[src/rtl/ip_codma_read_machine.sv]
// CODMA read engine: fetches one 1/2/4-beat 64-bit burst into an
// 8-word buffer, with alignment checks, abort and a progress watchdog.
package ip_codma_states_pkg;
    typedef enum logic [1:0] {
        RD_IDLE    = 2'd0,
        RD_ASK     = 2'd1,
        RD_GRANTED = 2'd2,
        RD_ERROR   = 2'd3
    } read_state_t;
endpackage

module ip_codma_read_machine
    import ip_codma_states_pkg::*;
#(
    parameter int unsigned TIMEOUT_CYCLES = 255
) (
    input  logic             clk_i,
    input  logic             reset_n_i,
    input  logic             stop_i,
    input  logic             need_read_i,
    input  logic [31:0]      reg_addr,
    input  logic [7:0]       reg_size,
    output logic             need_read_o,
    output logic [7:0][31:0] data_reg,
    output read_state_t      rd_state_r,
    output read_state_t      rd_state_next_s,
    output logic             rd_state_error,
    output logic             bus_req_o,
    output logic [31:0]      bus_addr_o,
    output logic [7:0]       bus_size_o,
    input  logic             bus_gnt_i,
    input  logic             bus_rvalid_i,
    input  logic [63:0]      bus_rdata_i,
    input  logic             bus_error_i
);

    localparam logic [7:0] WDOG_LIMIT = 8'(TIMEOUT_CYCLES);

    read_state_t      state_q, state_d;
    logic [31:0]      addr_q, addr_d;
    logic [7:0]       size_q, size_d;
    logic [2:0]       beats_q, beats_d;
    logic [1:0]       idx_q, idx_d;
    logic [7:0][31:0] data_q, data_d;
    logic [7:0]       wdog_q, wdog_d;
    logic             hold_q, hold_d;

    logic [2:0]       req_beats;
    logic             req_ok;
    logic [7:0]       wdog_inc;
    logic             last_beat;
    logic [2:0]       widx;

    always_comb begin
        req_beats = 3'd0;
        case (reg_size)
            8'd3:    req_beats = 3'd1;
            8'd8:    req_beats = 3'd2;
            8'd9:    req_beats = 3'd4;
            default: req_beats = 3'd0;
        endcase
    end

    assign req_ok    = (req_beats != 3'd0) && (reg_addr[2:0] == 3'b000);
    assign wdog_inc  = wdog_q + 8'd1;
    assign last_beat = (({1'b0, idx_q} + 3'd1) == beats_q);
    assign widx      = {idx_q, 1'b0};

    always_comb begin
        state_d     = state_q;
        addr_d      = addr_q;
        size_d      = size_q;
        beats_d     = beats_q;
        idx_d       = idx_q;
        data_d      = data_q;
        wdog_d      = wdog_q;
        hold_d      = 1'b0;
        need_read_o = need_read_i;

        unique case (state_q)
            RD_IDLE: begin
                // hold_q blocks a restart in the first cycle back in idle
                if (need_read_i && !hold_q) begin
                    if (req_ok) begin
                        state_d = RD_ASK;
                        addr_d  = reg_addr;
                        size_d  = reg_size;
                        beats_d = req_beats;
                        idx_d   = 2'd0;
                        data_d  = '0;
                    end else begin
                        state_d = RD_ERROR;
                    end
                end
            end
            RD_ASK: begin
                if (bus_error_i) begin
                    state_d = RD_ERROR;
                end else if (bus_gnt_i) begin
                    state_d = RD_GRANTED;
                    wdog_d  = 8'd0;
                end else if (wdog_inc == WDOG_LIMIT) begin
                    state_d = RD_ERROR;
                end else begin
                    wdog_d = wdog_inc;
                end
            end
            RD_GRANTED: begin
                if (bus_error_i) begin
                    state_d = RD_ERROR;
                end else if (bus_rvalid_i) begin
                    data_d[widx]        = bus_rdata_i[31:0];
                    data_d[widx + 3'd1] = bus_rdata_i[63:32];
                    idx_d               = idx_q + 2'd1;
                    wdog_d              = 8'd0;
                    if (last_beat) begin
                        state_d     = RD_IDLE;
                        need_read_o = 1'b0;
                    end
                end else if (wdog_inc == WDOG_LIMIT) begin
                    state_d = RD_ERROR;
                end else begin
                    wdog_d = wdog_inc;
                end
            end
            RD_ERROR: begin
                need_read_o = 1'b0;
                state_d     = RD_IDLE;
            end
        endcase

        // Abort wins over everything, including a same-cycle beat or error
        if (stop_i) begin
            state_d     = RD_IDLE;
            addr_d      = addr_q;
            size_d      = size_q;
            beats_d     = beats_q;
            idx_d       = idx_q;
            data_d      = data_q;
            need_read_o = (state_q == RD_ERROR) ? 1'b0 : need_read_i;
        end

        if (state_d != state_q) begin
            wdog_d = 8'd0;
        end
        hold_d = (state_q != RD_IDLE) && (state_d == RD_IDLE);
    end

    always_ff @(posedge clk_i or negedge reset_n_i) begin
        if (!reset_n_i) begin
            state_q <= RD_IDLE;
            addr_q  <= '0;
            size_q  <= '0;
            beats_q <= '0;
            idx_q   <= '0;
            data_q  <= '0;
            wdog_q  <= '0;
            hold_q  <= 1'b0;
        end else begin
            state_q <= state_d;
            addr_q  <= addr_d;
            size_q  <= size_d;
            beats_q <= beats_d;
            idx_q   <= idx_d;
            data_q  <= data_d;
            wdog_q  <= wdog_d;
            hold_q  <= hold_d;
        end
    end

    assign rd_state_r      = state_q;
    assign rd_state_next_s = state_d;
    assign rd_state_error  = (state_q == RD_ERROR);
    assign bus_req_o       = (state_q == RD_ASK);
    assign bus_addr_o      = addr_q;
    assign bus_size_o      = size_q;
    assign data_reg        = data_q;

endmodule

[config.mk]
export PLATFORM = ihp-sg13g2
export DESIGN_NAME = ip_codma_read_machine
export DESIGN_NICKNAME = d
export VERILOG_FILES = /design/src/rtl/ip_codma_read_machine.sv
export SDC_FILE = /design/constraint.sdc
export NUM_CORES = 1
export LEC_CHECK = 0
export BUFFER_PORTS_ARGS = -buffer_cell sg13g2_buf_2
export CELL_PAD_IN_SITES_DETAIL_PLACEMENT = 1
export CELL_PAD_IN_SITES_GLOBAL_PLACEMENT = 2
export CORE_MARGIN = 20
export CORE_UTILIZATION = 25
export DETAILED_ROUTE_END_ITERATION = 6
export GPL_ROUTABILITY_DRIVEN = 0
export PLACE_DENSITY = 0.65
export SETUP_SLACK_MARGIN = 0.02
export SLEW_MARGIN = 30
export SYNTH_ARGS = -nofsm -noshare
export SYNTH_HDL_FRONTEND = slang
export SYNTH_SLANG_ARGS = --single-unit
[constraint.sdc]
create_clock -name clk_i -period 2.9 [get_ports clk_i]
set_clock_uncertainty 0.1 [all_clocks]
set_input_delay 0.29 -clock clk_i [delete_from_list [all_inputs] [get_ports clk_i]]
set_output_delay 0.29 -clock clk_i [all_outputs]
set_load 0.005 [all_outputs]
==> impl_metrics.xml, run 1 <==
<?xml version="1.0" encoding="UTF-8"?>
<metrics>
  <group name="run_status">
    <metric name="run_status" unit="">finished, final reports clean</metric>
  </group>
  <group name="worst_setup_path">
    <metric name="path_cells" unit="">nand2b_1 &gt; nor4_1 &gt; nor2b_1 &gt; buf_1 &gt; buf_1 &gt; and2_1 &gt; a21o_1</metric>
    <metric name="worst_ep_required_time" unit="ns">2.96</metric>
    <metric name="end_kind" unit="">flop</metric>
    <metric name="critical_path.slowest_cell" unit="">sg13g2_nor2b_1</metric>
    <metric name="critical-path-max-stage-delay" unit="ns">0.45</metric>
    <metric name="critical_path.max_fanout" unit="">8</metric>
    <metric name="worst_setup_path_start_kind" unit="">flop</metric>
    <metric name="path_class" unit="">flop to flop</metric>
    <metric name="critPathArrivalTime" unit="ns">2.13</metric>
    <metric name="critPathMostFrequentCell" unit="">sg13g2_buf_1</metric>
  </group>
  <group name="final_layout">
    <metric name="filler_cell_count" unit="">6672</metric>
    <metric name="num-nets-final" unit="">1798</metric>
    <metric name="largest_register_ff_count" unit="">256</metric>
    <metric name="most-common-layout-cells" unit="">sg13g2_buf_2, sg13g2_dfrbpq_1, sg13g2_and2_1</metric>
    <metric name="post_route_cells_drive_above_1_share" unit="%">29.12</metric>
    <metric name="share_of_the_core_filled_with_cells" unit="%">31.39</metric>
    <metric name="final_common_cell" unit="">sg13g2_buf_2</metric>
    <metric name="insertedDiodeCount" unit="">0</metric>
    <metric name="area_delta_synth_final" unit="%">22.86</metric>
  </group>
  <group name="cts">
    <metric name="clock_tree.htree_level_count" unit="">3</metric>
    <metric name="cts.path.max_buffers" unit="">3</metric>
    <metric name="cts_made_buffers" unit="">48</metric>
    <metric name="cts_setup_buffers" unit="">0</metric>
    <metric name="clock_tree_from_tritoncts" unit="">done</metric>
    <metric name="clock_pin_slew_of_the_registers_on_the_worst_case_setup_and_hold_paths" unit="ns">0.03</metric>
    <metric name="ctsRootBufferMaster" unit="">sg13g2_buf_16</metric>
    <metric name="clk_latency" unit="ns">0.28</metric>
    <metric name="post_cts.resized_instances" unit="">0</metric>
    <metric name="cts.hold.buffers_added" unit="">0</metric>
    <metric name="tritoncts_num_sinks" unit="">312</metric>
  </group>
  <group name="placement">
    <metric name="detailedPlacementHpwl" unit="mm">56.58</metric>
    <metric name="number_of_input_and_output_port_buffers_inserted" unit="">413</metric>
  </group>
  <group name="die">
    <metric name="tap_cells" unit="">0</metric>
    <metric name="ios" unit="">414</metric>
    <metric name="die_x" unit="µm">352.4</metric>
    <metric name="core_region_area" unit="µm²">95530</metric>
    <metric name="chipHeight" unit="µm">352.4</metric>
    <metric name="row_count" unit="">81</metric>
    <metric name="floorplan.initialDensity" unit="%">25.55</metric>
    <metric name="floorplan.die_area" unit="µm²">124200</metric>
  </group>
  <group name="sta">
    <metric name="finalSetupViolCount" unit="">0</metric>
    <metric name="rsz0062_at_grt" unit="">false</metric>
    <metric name="period_needed" unit="ns">2.072</metric>
    <metric name="worstMarginPinSlew" unit="ns">0.5441</metric>
    <metric name="fmax" unit="GHz">0.4825</metric>
    <metric name="fanout_violations" unit="">0</metric>
    <metric name="totalNegativeSetupSlack" unit="ns">0</metric>
    <metric name="final_max_slew_viol_count" unit="">0</metric>
    <metric name="timing.final.hold_violations" unit="">0</metric>
    <metric name="fin_crit_sh" unit="%">71.46</metric>
    <metric name="timing.slew.headroom" unit="%">78.30</metric>
  </group>
  <group name="logic_synthesis">
    <metric name="netlist-cell-type-count" unit="">31</metric>
    <metric name="ys_ff_latch" unit="">312</metric>
    <metric name="syn_area" unit="µm²">24400</metric>
    <metric name="synth_fp_nets" unit="">1252</metric>
    <metric name="per_instance_average_area_after_synthesis" unit="µm²">21.39</metric>
    <metric name="seq_area_frac_synth" unit="%">62.63</metric>
    <metric name="synth-warning-count" unit="">1</metric>
    <metric name="instance_count_of_the_mapped_netlist" unit="">1141</metric>
  </group>
  <group name="drt">
    <metric name="drcViolationCount" unit="">0</metric>
    <metric name="post_drt_via_cell_ratio" unit="">5.772</metric>
    <metric name="routed-via-count" unit="">9731</metric>
    <metric name="antenna_violating_nets_post_route" unit="">0</metric>
    <metric name="count_of_routing_violations_after_the_opening_detailed_route_iteration" unit="">248</metric>
    <metric name="drt_first_pass_iters" unit="">4</metric>
    <metric name="wl" unit="mm">69.45</metric>
    <metric name="routedWlPerCell" unit="µm">41.19</metric>
  </group>
  <group name="global_route">
    <metric name="grt_remaining_overflow" unit="">0</metric>
    <metric name="first_global_vias" unit="">11473</metric>
    <metric name="global_route_wire_length_before_repair" unit="mm">98.46</metric>
    <metric name="grt_antenna_before_repair" unit="">0</metric>
    <metric name="groute.usage.overall" unit="%">7.203</metric>
    <metric name="largest_net_degree_at_the_start_of_global_routing" unit="">9</metric>
  </group>
  <group name="worst_hold_path">
    <metric name="worst_hold_path_type" unit="">input port to flop</metric>
  </group>
  <group name="power_and_ir_drop">
    <metric name="cellPowerDensity" unit="nW/µm²">391.5</metric>
    <metric name="power.ir.vdd_worst" unit="V">0.005209</metric>
    <metric name="power.leakage" unit="nW">4156</metric>
  </group>
  <group name="flow_run">
    <metric name="maxCapViolations" unit="">0</metric>
  </group>
</metrics>
-- worst max-delay path: cells and delay by family, from the launching register on --
family	cells	cell delay, ns
buffers and inverters	2	0.46
and+or+nand+nor	4	1.09
DFF	1	0.23
AOI/OAI and AO/OA	1	0.07
-- synthesized netlist by cell type (all sizes together) --
| master | number | area, µm² |
|---|---|---|
| or2 | 4 | 36.29 |
| o21ai | 82 | 743.9 |
| a21oi | 14 | 137.9 |
| nand2 | 75 | 551.6 |
| mux2 | 34 | 616.9 |
| a22oi | 5 | 54.24 |
| and4 | 2 | 29.03 |
| nor2b | 10 | 90.72 |
| nor4 | 5 | 65.32 |
| a221oi | 3 | 43.55 |
| a21o | 196 | 2489 |
| nand2b | 5 | 50.80 |
| nand3b | 1 | 12.70 |
| inv | 75 | 410.1 |
| buf | 76 | 1606 |
| and2 | 202 | 1833 |
| nor3 | 5 | 45.36 |
| xnor2 | 3 | 43.55 |
| nand3 | 3 | 27.22 |
| nor2 | 23 | 166.9 |
| nand4 | 6 | 65.32 |
| dfrbpq | 312 | 15280 |
-- kinds of logic after synthesis --
group	share of synthesized area, %
and+or+nand+nor	12.19
DFF	62.63
AOI/OAI and AO/OA	14.21
buffers and inverters	8.260
muxes	2.528
xor gates and xnor gates	0.1784
-- through the flow --
step	setup WS, ns	cell area [µm²]	power, mW	instances	hold slack [ns]
2_1_floorplan	1.445	24400	7.457	1141	0.1625
3_3_place_gp	0.7686	27760	8.008	1637	0.1640
3_5_place_dp	0.7542	27760	8.028	1637	0.1648
4_1_cts	0.7620	29980	11.85	1686	0.02859
5_1_grt	0.5668	29980	12.16	1686	0.03379
6_report	0.8276	29980	11.74	1686	0.09510
-- per-layer routing --
metal	part of all wire, %	routed length, µm	track usage, %
Metal5	0	0	0
Metal2	43	30140	14.01
Metal4	0.082	57	0
Metal3	57	39250	14.63
-- cell type report --
| type | instances | area (µm²) | share of cell area, % |
|---|---|---|---|
| Inverter | 75 | 410.1 | 1.368 |
| Timing Repair Buffer | 572 | 4962 | 16.55 |
| Multi-Input combinational cell | 678 | 7103 | 23.69 |
| Clock buffer | 49 | 2223 | 7.413 |
| Sequential cell | 312 | 15280 | 50.98 |
-- worst paths after layout --
| kind | startpoint | endpoint | slack (ns) | depth (start not counted) |
|---|---|---|---|---|
| worst max-delay path | rd_state_r[1] | data_reg[70] | 0.83 | 7 |
| max in group asynchronous | reset_n_i | data_reg[160] | 1.62 | 5 |
| worst max register to register | rd_state_r[1] | data_reg[70] | 0.83 | 7 |
| min in group asynchronous | reset_n_i | data_reg[66] | 0.17 | 1 |
| worst min register to register | bus_size_o[5] | bus_size_o[5] | 0.17 | 1 |
| worst min-delay path | reg_size[0] | beats_q[1] | 0.1 | 2 |
-- power breakdown --
group	internal, mW	switching (mW)	total, mW
registers	6.45	0.200	6.65
logic	0.555	0.737	1.29
clock network	2.46	1.34	3.80
Note: power is estimated with default switching activity, not from simulation.
==> run 2, diff against run 1 <==
- ABC_AREA: default -> 1
- PLACE_DENSITY: 0.65 -> 0.67
- clock period: 2.9 -> 2.1 ns (I/O delays scaled with it)
==> impl_metrics.xml, run 2 <==
<?xml version="1.0" encoding="UTF-8"?>
<metrics>
  <group name="placement">
    <metric name="detailed_place.area" unit="µm²">26910</metric>
    <metric name="place_inst" unit="">1657</metric>
    <metric name="detailedPlacementHpwl" unit="mm">55.91</metric>
    <metric name="number_of_input_and_output_port_buffers_inserted" unit="">413</metric>
  </group>
  <group name="worst_setup_path">
    <metric name="worst_setup_path_start_kind" unit="">flop</metric>
    <metric name="path_class" unit="">flop to flop</metric>
    <metric name="critical_path.max_fanout" unit="">8</metric>
    <metric name="end_kind" unit="">flop</metric>
    <metric name="critPathArrivalTime" unit="ns">1.83</metric>
    <metric name="worst_ep_required_time" unit="ns">2.13</metric>
  </group>
  <group name="global_route">
    <metric name="largest_net_degree_at_the_start_of_global_routing" unit="">9</metric>
    <metric name="grt_remaining_overflow" unit="">0</metric>
    <metric name="global_route_wire_length_before_repair" unit="mm">99.72</metric>
    <metric name="grt_antenna_before_repair" unit="">0</metric>
    <metric name="groute.usage.overall" unit="%">7.675</metric>
    <metric name="first_global_vias" unit="">11725</metric>
  </group>
  <group name="drt">
    <metric name="metal3_length" unit="mm">35.84</metric>
    <metric name="drt-metal2-wl" unit="mm">33.00</metric>
    <metric name="wl" unit="mm">69.31</metric>
    <metric name="routedWlPerCell" unit="µm">39.95</metric>
    <metric name="routed-via-count" unit="">10323</metric>
    <metric name="dr.max_layer_used" unit="">Metal4</metric>
    <metric name="antenna_violating_nets_post_route" unit="">0</metric>
    <metric name="post_drt_via_cell_ratio" unit="">5.950</metric>
    <metric name="length_of_routed_metal4_wiring" unit="µm">460</metric>
    <metric name="drt_first_pass_iters" unit="">4</metric>
    <metric name="count_of_routing_violations_after_the_opening_detailed_route_iteration" unit="">336</metric>
    <metric name="drcViolationCount" unit="">0</metric>
  </group>
  <group name="final_layout">
    <metric name="filler_cell_count" unit="">6161</metric>
    <metric name="area_delta_synth_final" unit="%">31.83</metric>
    <metric name="share_of_the_core_filled_with_cells" unit="%">33.52</metric>
    <metric name="most-common-layout-cells" unit="">sg13g2_buf_2, sg13g2_nand2_1, sg13g2_dfrbpq_1</metric>
    <metric name="post_route_cells_drive_above_1_share" unit="%">28.59</metric>
    <metric name="num-nets-final" unit="">1847</metric>
    <metric name="final_cell_area" unit="µm²">29600</metric>
    <metric name="insertedDiodeCount" unit="">0</metric>
    <metric name="final_common_cell" unit="">sg13g2_buf_2</metric>
    <metric name="fin_cells" unit="">1735</metric>
    <metric name="largest_register_ff_count" unit="">256</metric>
  </group>
  <group name="run_status">
    <metric name="run_status" unit="">finished, final reports clean</metric>
  </group>
  <group name="die">
    <metric name="floorplan.die_area" unit="µm²">115400</metric>
    <metric name="core_region_area" unit="µm²">88310</metric>
    <metric name="ios" unit="">414</metric>
    <metric name="row_count" unit="">78</metric>
    <metric name="die_x" unit="µm">339.7</metric>
    <metric name="floorplan.initialDensity" unit="%">25.43</metric>
    <metric name="chipHeight" unit="µm">339.7</metric>
    <metric name="tap_cells" unit="">0</metric>
  </group>
  <group name="logic_synthesis">
    <metric name="per_instance_average_area_after_synthesis" unit="µm²">19.56</metric>
    <metric name="syn_area" unit="µm²">22460</metric>
    <metric name="netlist-cell-type-count" unit="">24</metric>
    <metric name="ys_ff_latch" unit="">312</metric>
    <metric name="synth_top_flop_cell" unit="">sg13g2_dfrbpq_1</metric>
    <metric name="synth_top_area_share" unit="%">68.06</metric>
    <metric name="most_area_consuming_cells_after_synthesis" unit="">sg13g2_dfrbpq_1, sg13g2_nand2_1, sg13g2_o21ai_1, sg13g2_mux2_1, sg13g2_buf_2</metric>
    <metric name="synth_largest_area_cell" unit="">sg13g2_dfrbpq_1</metric>
    <metric name="yosysMostFrequentCell" unit="">sg13g2_nand2_1</metric>
    <metric name="netlist_top_cells_count" unit="">sg13g2_nand2_1, sg13g2_dfrbpq_1, sg13g2_o21ai_1, sg13g2_buf_1</metric>
    <metric name="synth_fp_nets" unit="">1259</metric>
    <metric name="instance_count_of_the_mapped_netlist" unit="">1148</metric>
    <metric name="seq_area_frac_synth" unit="%">68.06</metric>
    <metric name="synth-warning-count" unit="">1</metric>
  </group>
  <group name="power_and_ir_drop">
    <metric name="power.ir.vdd_worst" unit="V">0.01006</metric>
    <metric name="cellPowerDensity" unit="nW/µm²">631.8</metric>
    <metric name="power.leakage" unit="nW">3715</metric>
  </group>
  <group name="worst_hold_path">
    <metric name="worst_hold_path_type" unit="">input port to flop</metric>
  </group>
  <group name="cts">
    <metric name="cts_setup_buffers" unit="">0</metric>
    <metric name="cts_made_buffers" unit="">48</metric>
    <metric name="cts.path.max_buffers" unit="">3</metric>
    <metric name="post_cts.resized_instances" unit="">0</metric>
    <metric name="clock_tree_from_tritoncts" unit="">done</metric>
    <metric name="clock_tree.htree_level_count" unit="">3</metric>
    <metric name="clock_pin_slew_of_the_registers_on_the_worst_case_setup_and_hold_paths" unit="ns">0.03</metric>
    <metric name="cts.hold.buffers_added" unit="">29</metric>
    <metric name="ctsRootBufferMaster" unit="">sg13g2_buf_16</metric>
    <metric name="clk_latency" unit="ns">0.27</metric>
    <metric name="tritoncts_num_sinks" unit="">312</metric>
  </group>
  <group name="sta">
    <metric name="period_needed" unit="ns">1.800</metric>
    <metric name="fanout_violations" unit="">0</metric>
    <metric name="final_max_slew_viol_count" unit="">0</metric>
    <metric name="timing.slew.headroom" unit="%">88.91</metric>
    <metric name="worstMarginPinSlew" unit="ns">0.2781</metric>
    <metric name="rsz0062_at_grt" unit="">false</metric>
    <metric name="totalNegativeSetupSlack" unit="ns">0</metric>
    <metric name="timing.final.hold_violations" unit="">0</metric>
    <metric name="finalSetupViolCount" unit="">0</metric>
    <metric name="fin_crit_sh" unit="%">85.72</metric>
    <metric name="fmax" unit="GHz">0.5555</metric>
  </group>
  <group name="flow_run">
    <metric name="maxCapViolations" unit="">0</metric>
  </group>
</metrics>
run 2: cell count changes after synthesis, moves of 6 or more:
cell	change
sg13g2_inv_1	-43
sg13g2_buf_1	+27
sg13g2_a21o_1	-192
sg13g2_nand4_1	+13
sg13g2_buf_4	-6
sg13g2_nand2_1	+276
sg13g2_and2_1	-202
sg13g2_buf_8	-14
sg13g2_o21ai_1	+180
sg13g2_buf_16	-18
run 2: cell families (layout without fill, tap and decap cells):
family          after synthesis  count (layout)  synth area share [%]
simple gates                422             422                 14.35
buf+inv                     100             687                 3.442
compound gates              276             276                 11.22
xor+xnor                      9               9                0.5817
flops                       312             312                 68.06
mux                          29              29                 2.343
run 2: stage by stage:
stage / setup slack (ns) / hold WS [ns] / power [mW]
floorplan: 0.5428 / 0.1649 / 11.50
global placement: 0.2109 / 0.1657 / 13.60
detailed placement: 0.1841 / 0.1682 / 13.66
CTS: 0.2267 / 0.02211 / 18.88
global route: 0.07549 / 0.04110 / 19.48
finish: 0.2999 / 0.07282 / 18.70
run 2: routing by layer:
metal,GRT usage (%),up-vias
Metal4,0,0
Metal5,0,-
Metal3,14.18,41
Metal2,16.71,5047
Metal1,-,5235
run 2: where the power goes:
| group | internal, mW | switching, mW |
|---|---|---|
| clock | 3.39 | 1.78 |
| combinational | 1.23 | 2.04 |
| sequential | 9.71 | 0.538 |
run 2: final timing paths:
path                                from            end  slack [ns]  depth (start not counted)
setup / recovery           rd_state_r[1]   data_reg[77]        0.30                          9
hold / removal               reg_size[0]     beats_q[2]        0.07                          3
setup reg to reg           rd_state_r[1]   data_reg[77]        0.30                          9
hold reg to reg            bus_addr_o[0]  bus_addr_o[0]        0.17                          1
max in group asynchronous      reset_n_i  data_reg[239]        1.06                          4
min in group asynchronous      reset_n_i   data_reg[78]        0.28                          2
run 2: critical path: stages, from the launching register on:
cell             delay, ns
sg13g2_dfrbpq_1       0.22
sg13g2_inv_1          0.12
sg13g2_nor2_1         0.06
sg13g2_nor3_1         0.13
sg13g2_nand2_1        0.12
sg13g2_inv_1          0.09
sg13g2_buf_2          0.18
sg13g2_buf_1          0.20
sg13g2_nand2_1        0.28
sg13g2_o21ai_1        0.15
run 2: layout make-up:
| class | instances | area [µm²] | area share [%] |
|---|---|---|---|
| Timing Repair Buffer | 607 | 5528 | 18.67 |
| Sequential cell | 312 | 15280 | 51.63 |
| Multi-Input combinational cell | 736 | 6399 | 21.62 |
| Clock buffer | 49 | 2223 | 7.508 |
| Inverter | 31 | 168.7 | 0.5700 |
==> run 3, diff against run 2 <==
- CORE_UTILIZATION: 25 -> 35
- CTS_BUF_LIST: default -> sg13g2_buf_8
- PLACE_DENSITY: 0.67 -> 0.88
- clock period: 2.1 -> 1.9 ns (I/O delays scaled with it)
==> impl_metrics.xml, run 3 (synthesis results as in run 2) <==
<?xml version="1.0" encoding="UTF-8"?>
<metrics>
  <group name="sta">
    <metric name="finalSetupViolCount" unit="">0</metric>
    <metric name="totalNegativeSetupSlack" unit="ns">0</metric>
    <metric name="worstMarginPinSlew" unit="ns">0.2863</metric>
    <metric name="timing.slew.headroom" unit="%">88.58</metric>
    <metric name="fanout_violations" unit="">0</metric>
    <metric name="timing.final.hold_violations" unit="">0</metric>
    <metric name="rsz0062_at_grt" unit="">true</metric>
    <metric name="final_max_slew_viol_count" unit="">0</metric>
    <metric name="period_needed" unit="ns">1.779</metric>
    <metric name="timing.hold.ws" unit="ns">0.03853</metric>
    <metric name="fin_crit_sh" unit="%">93.65</metric>
    <metric name="fmax" unit="GHz">0.5620</metric>
    <metric name="layout_setup_ws" unit="ns">0.1207</metric>
  </group>
  <group name="cts">
    <metric name="tritoncts_num_sinks" unit="">312</metric>
    <metric name="cts.path.max_buffers" unit="">3</metric>
    <metric name="clk_latency" unit="ns">0.28</metric>
    <metric name="clock_tree.htree_level_count" unit="">3</metric>
    <metric name="clock_pin_slew_of_the_registers_on_the_worst_case_setup_and_hold_paths" unit="ns">0.03</metric>
    <metric name="cts_made_buffers" unit="">48</metric>
    <metric name="ctsRootBufferMaster" unit="">sg13g2_buf_8</metric>
    <metric name="clock_tree_from_tritoncts" unit="">done</metric>
  </group>
  <group name="placement">
    <metric name="pre_cts_slack" unit="ns">0.04400</metric>
    <metric name="detailed_place.area" unit="µm²">26940</metric>
    <metric name="detailedPlacementHpwl" unit="mm">52.20</metric>
    <metric name="number_of_input_and_output_port_buffers_inserted" unit="">413</metric>
  </group>
  <group name="die">
    <metric name="tap_cells" unit="">0</metric>
    <metric name="ios" unit="">414</metric>
    <metric name="chipHeight" unit="µm">293.3</metric>
    <metric name="floorplan.die_area" unit="µm²">86020</metric>
    <metric name="row_count" unit="">66</metric>
    <metric name="core_region_area" unit="µm²">63110</metric>
    <metric name="floorplan.initialDensity" unit="%">35.58</metric>
    <metric name="die_x" unit="µm">293.3</metric>
  </group>
  <group name="worst_hold_path">
    <metric name="worst_hold_path_type" unit="">input port to flop</metric>
  </group>
  <group name="worst_setup_path">
    <metric name="critical_path.slowest_cell" unit="">sg13g2_nand2_1</metric>
    <metric name="path_class" unit="">flop to flop</metric>
    <metric name="path_cells" unit="">inv_1 &gt; nor2_1 &gt; nor3_1 &gt; nand2_1 &gt; inv_1 &gt; buf_4 &gt; buf_1 &gt; nand2_1 &gt; o21ai_1</metric>
    <metric name="worst_ep_required_time" unit="ns">1.94</metric>
    <metric name="critical_path.max_fanout" unit="">8</metric>
    <metric name="critical-path-max-stage-delay" unit="ns">0.24</metric>
    <metric name="worst_setup_path_start_kind" unit="">flop</metric>
    <metric name="end_kind" unit="">flop</metric>
    <metric name="critPathArrivalTime" unit="ns">1.82</metric>
  </group>
  <group name="drt">
    <metric name="routedWlPerCell" unit="µm">37.85</metric>
    <metric name="wl" unit="mm">66.09</metric>
    <metric name="count_of_routing_violations_after_the_opening_detailed_route_iteration" unit="">492</metric>
    <metric name="antenna_violating_nets_post_route" unit="">0</metric>
    <metric name="drt_first_pass_iters" unit="">4</metric>
    <metric name="drcViolationCount" unit="">0</metric>
    <metric name="routed-via-count" unit="">10466</metric>
    <metric name="post_drt_via_cell_ratio" unit="">5.994</metric>
  </group>
  <group name="global_route">
    <metric name="groute.usage.overall" unit="%">9.746</metric>
    <metric name="grt_antenna_before_repair" unit="">0</metric>
    <metric name="global_route_wire_length_before_repair" unit="mm">94.94</metric>
    <metric name="grt_remaining_overflow" unit="">0</metric>
    <metric name="largest_net_degree_at_the_start_of_global_routing" unit="">9</metric>
    <metric name="first_global_vias" unit="">11425</metric>
  </group>
  <group name="final_layout">
    <metric name="share_of_the_core_filled_with_cells" unit="%">45.45</metric>
    <metric name="final_cell_area" unit="µm²">28680</metric>
    <metric name="final_common_cell" unit="">sg13g2_buf_2</metric>
    <metric name="area_delta_synth_final" unit="%">27.71</metric>
    <metric name="largest_register_ff_count" unit="">256</metric>
    <metric name="post_route_cells_drive_above_1_share" unit="%">29.21</metric>
    <metric name="insertedDiodeCount" unit="">0</metric>
    <metric name="most-common-layout-cells" unit="">sg13g2_buf_2, sg13g2_nand2_1, sg13g2_dfrbpq_1</metric>
    <metric name="num-nets-final" unit="">1858</metric>
    <metric name="filler_cell_count" unit="">4223</metric>
  </group>
  <group name="power_and_ir_drop">
    <metric name="power.leakage" unit="nW">2174</metric>
    <metric name="cellPowerDensity" unit="nW/µm²">640.9</metric>
    <metric name="power.ir.vdd_worst" unit="V">0.009257</metric>
  </group>
  <group name="flow_run">
    <metric name="maxCapViolations" unit="">0</metric>
  </group>
  <group name="run_status">
    <metric name="run_status" unit="">finished, final reports clean</metric>
  </group>
</metrics>
## run 3: worst paths after layout
check	from	depth (start not counted)	end	slack, ns
max	rd_state_r[1]	9	data_reg[151]	0.12
min	bus_rdata_i[39]	3	data_reg[103]	0.04
max reg2reg	rd_state_r[1]	9	data_reg[151]	0.12
min reg2reg	bus_size_o[4]	1	bus_size_o[4]	0.18
max in group asynchronous	reset_n_i	4	data_reg[100]	0.96
min in group asynchronous	reset_n_i	2	data_reg[171]	0.25
## run 3: repair_timing
item                                   CTS  global route
endpoints found under the hold margin   29             3
hold buffers                            29             3
setup buffers                            0             3
gates resized for setup                  0            11
setup endpoints to repair                0           128
## run 3: through the flow
stage / power, mW / instances
floorplan: 12.71 / 1148
global placement: 14.84 / 1662
detailed placement: 14.97 / 1662
CTS: 18.48 / 1740
global route: 19.15 / 1746
finish: 18.38 / 1746
## run 3: metal layers
metal	routed length [µm]	part of all wire, %	track usage (%)	vias to the layer above
Metal1	-	-	-	5266
Metal2	33540	51	22.64	5092
Metal3	31740	48	16.80	108
Metal4	812	1.2	0.1003	0
Metal5	0	0	0	-
## run 3: cell type report
| class | instances | area (µm²) | share of cell area, % |
|---|---|---|---|
| inverter | 31 | 168.7 | 0.5883 |
| sequential | 312 | 15280 | 53.29 |
| multi-input combinational | 736 | 6432 | 22.43 |
| clock buffer | 49 | 1156 | 4.030 |
| timing repair buffer | 618 | 5639 | 19.66 |
## run 3: report_power, final
group          internal [mW]  switching [mW]
combinational           1.38            2.23
sequential              10.7           0.557
clock                   1.90            1.60
total                   14.0            4.38
## run 3: worst max-delay path, delay by kind of cell (launching register included)
kind	cells	cell delay [ns]
DFF	1	0.21
and+or+nand+nor	4	0.56
AOI/OAI and AO/OA	1	0.15
buffers and inverters	4	0.60
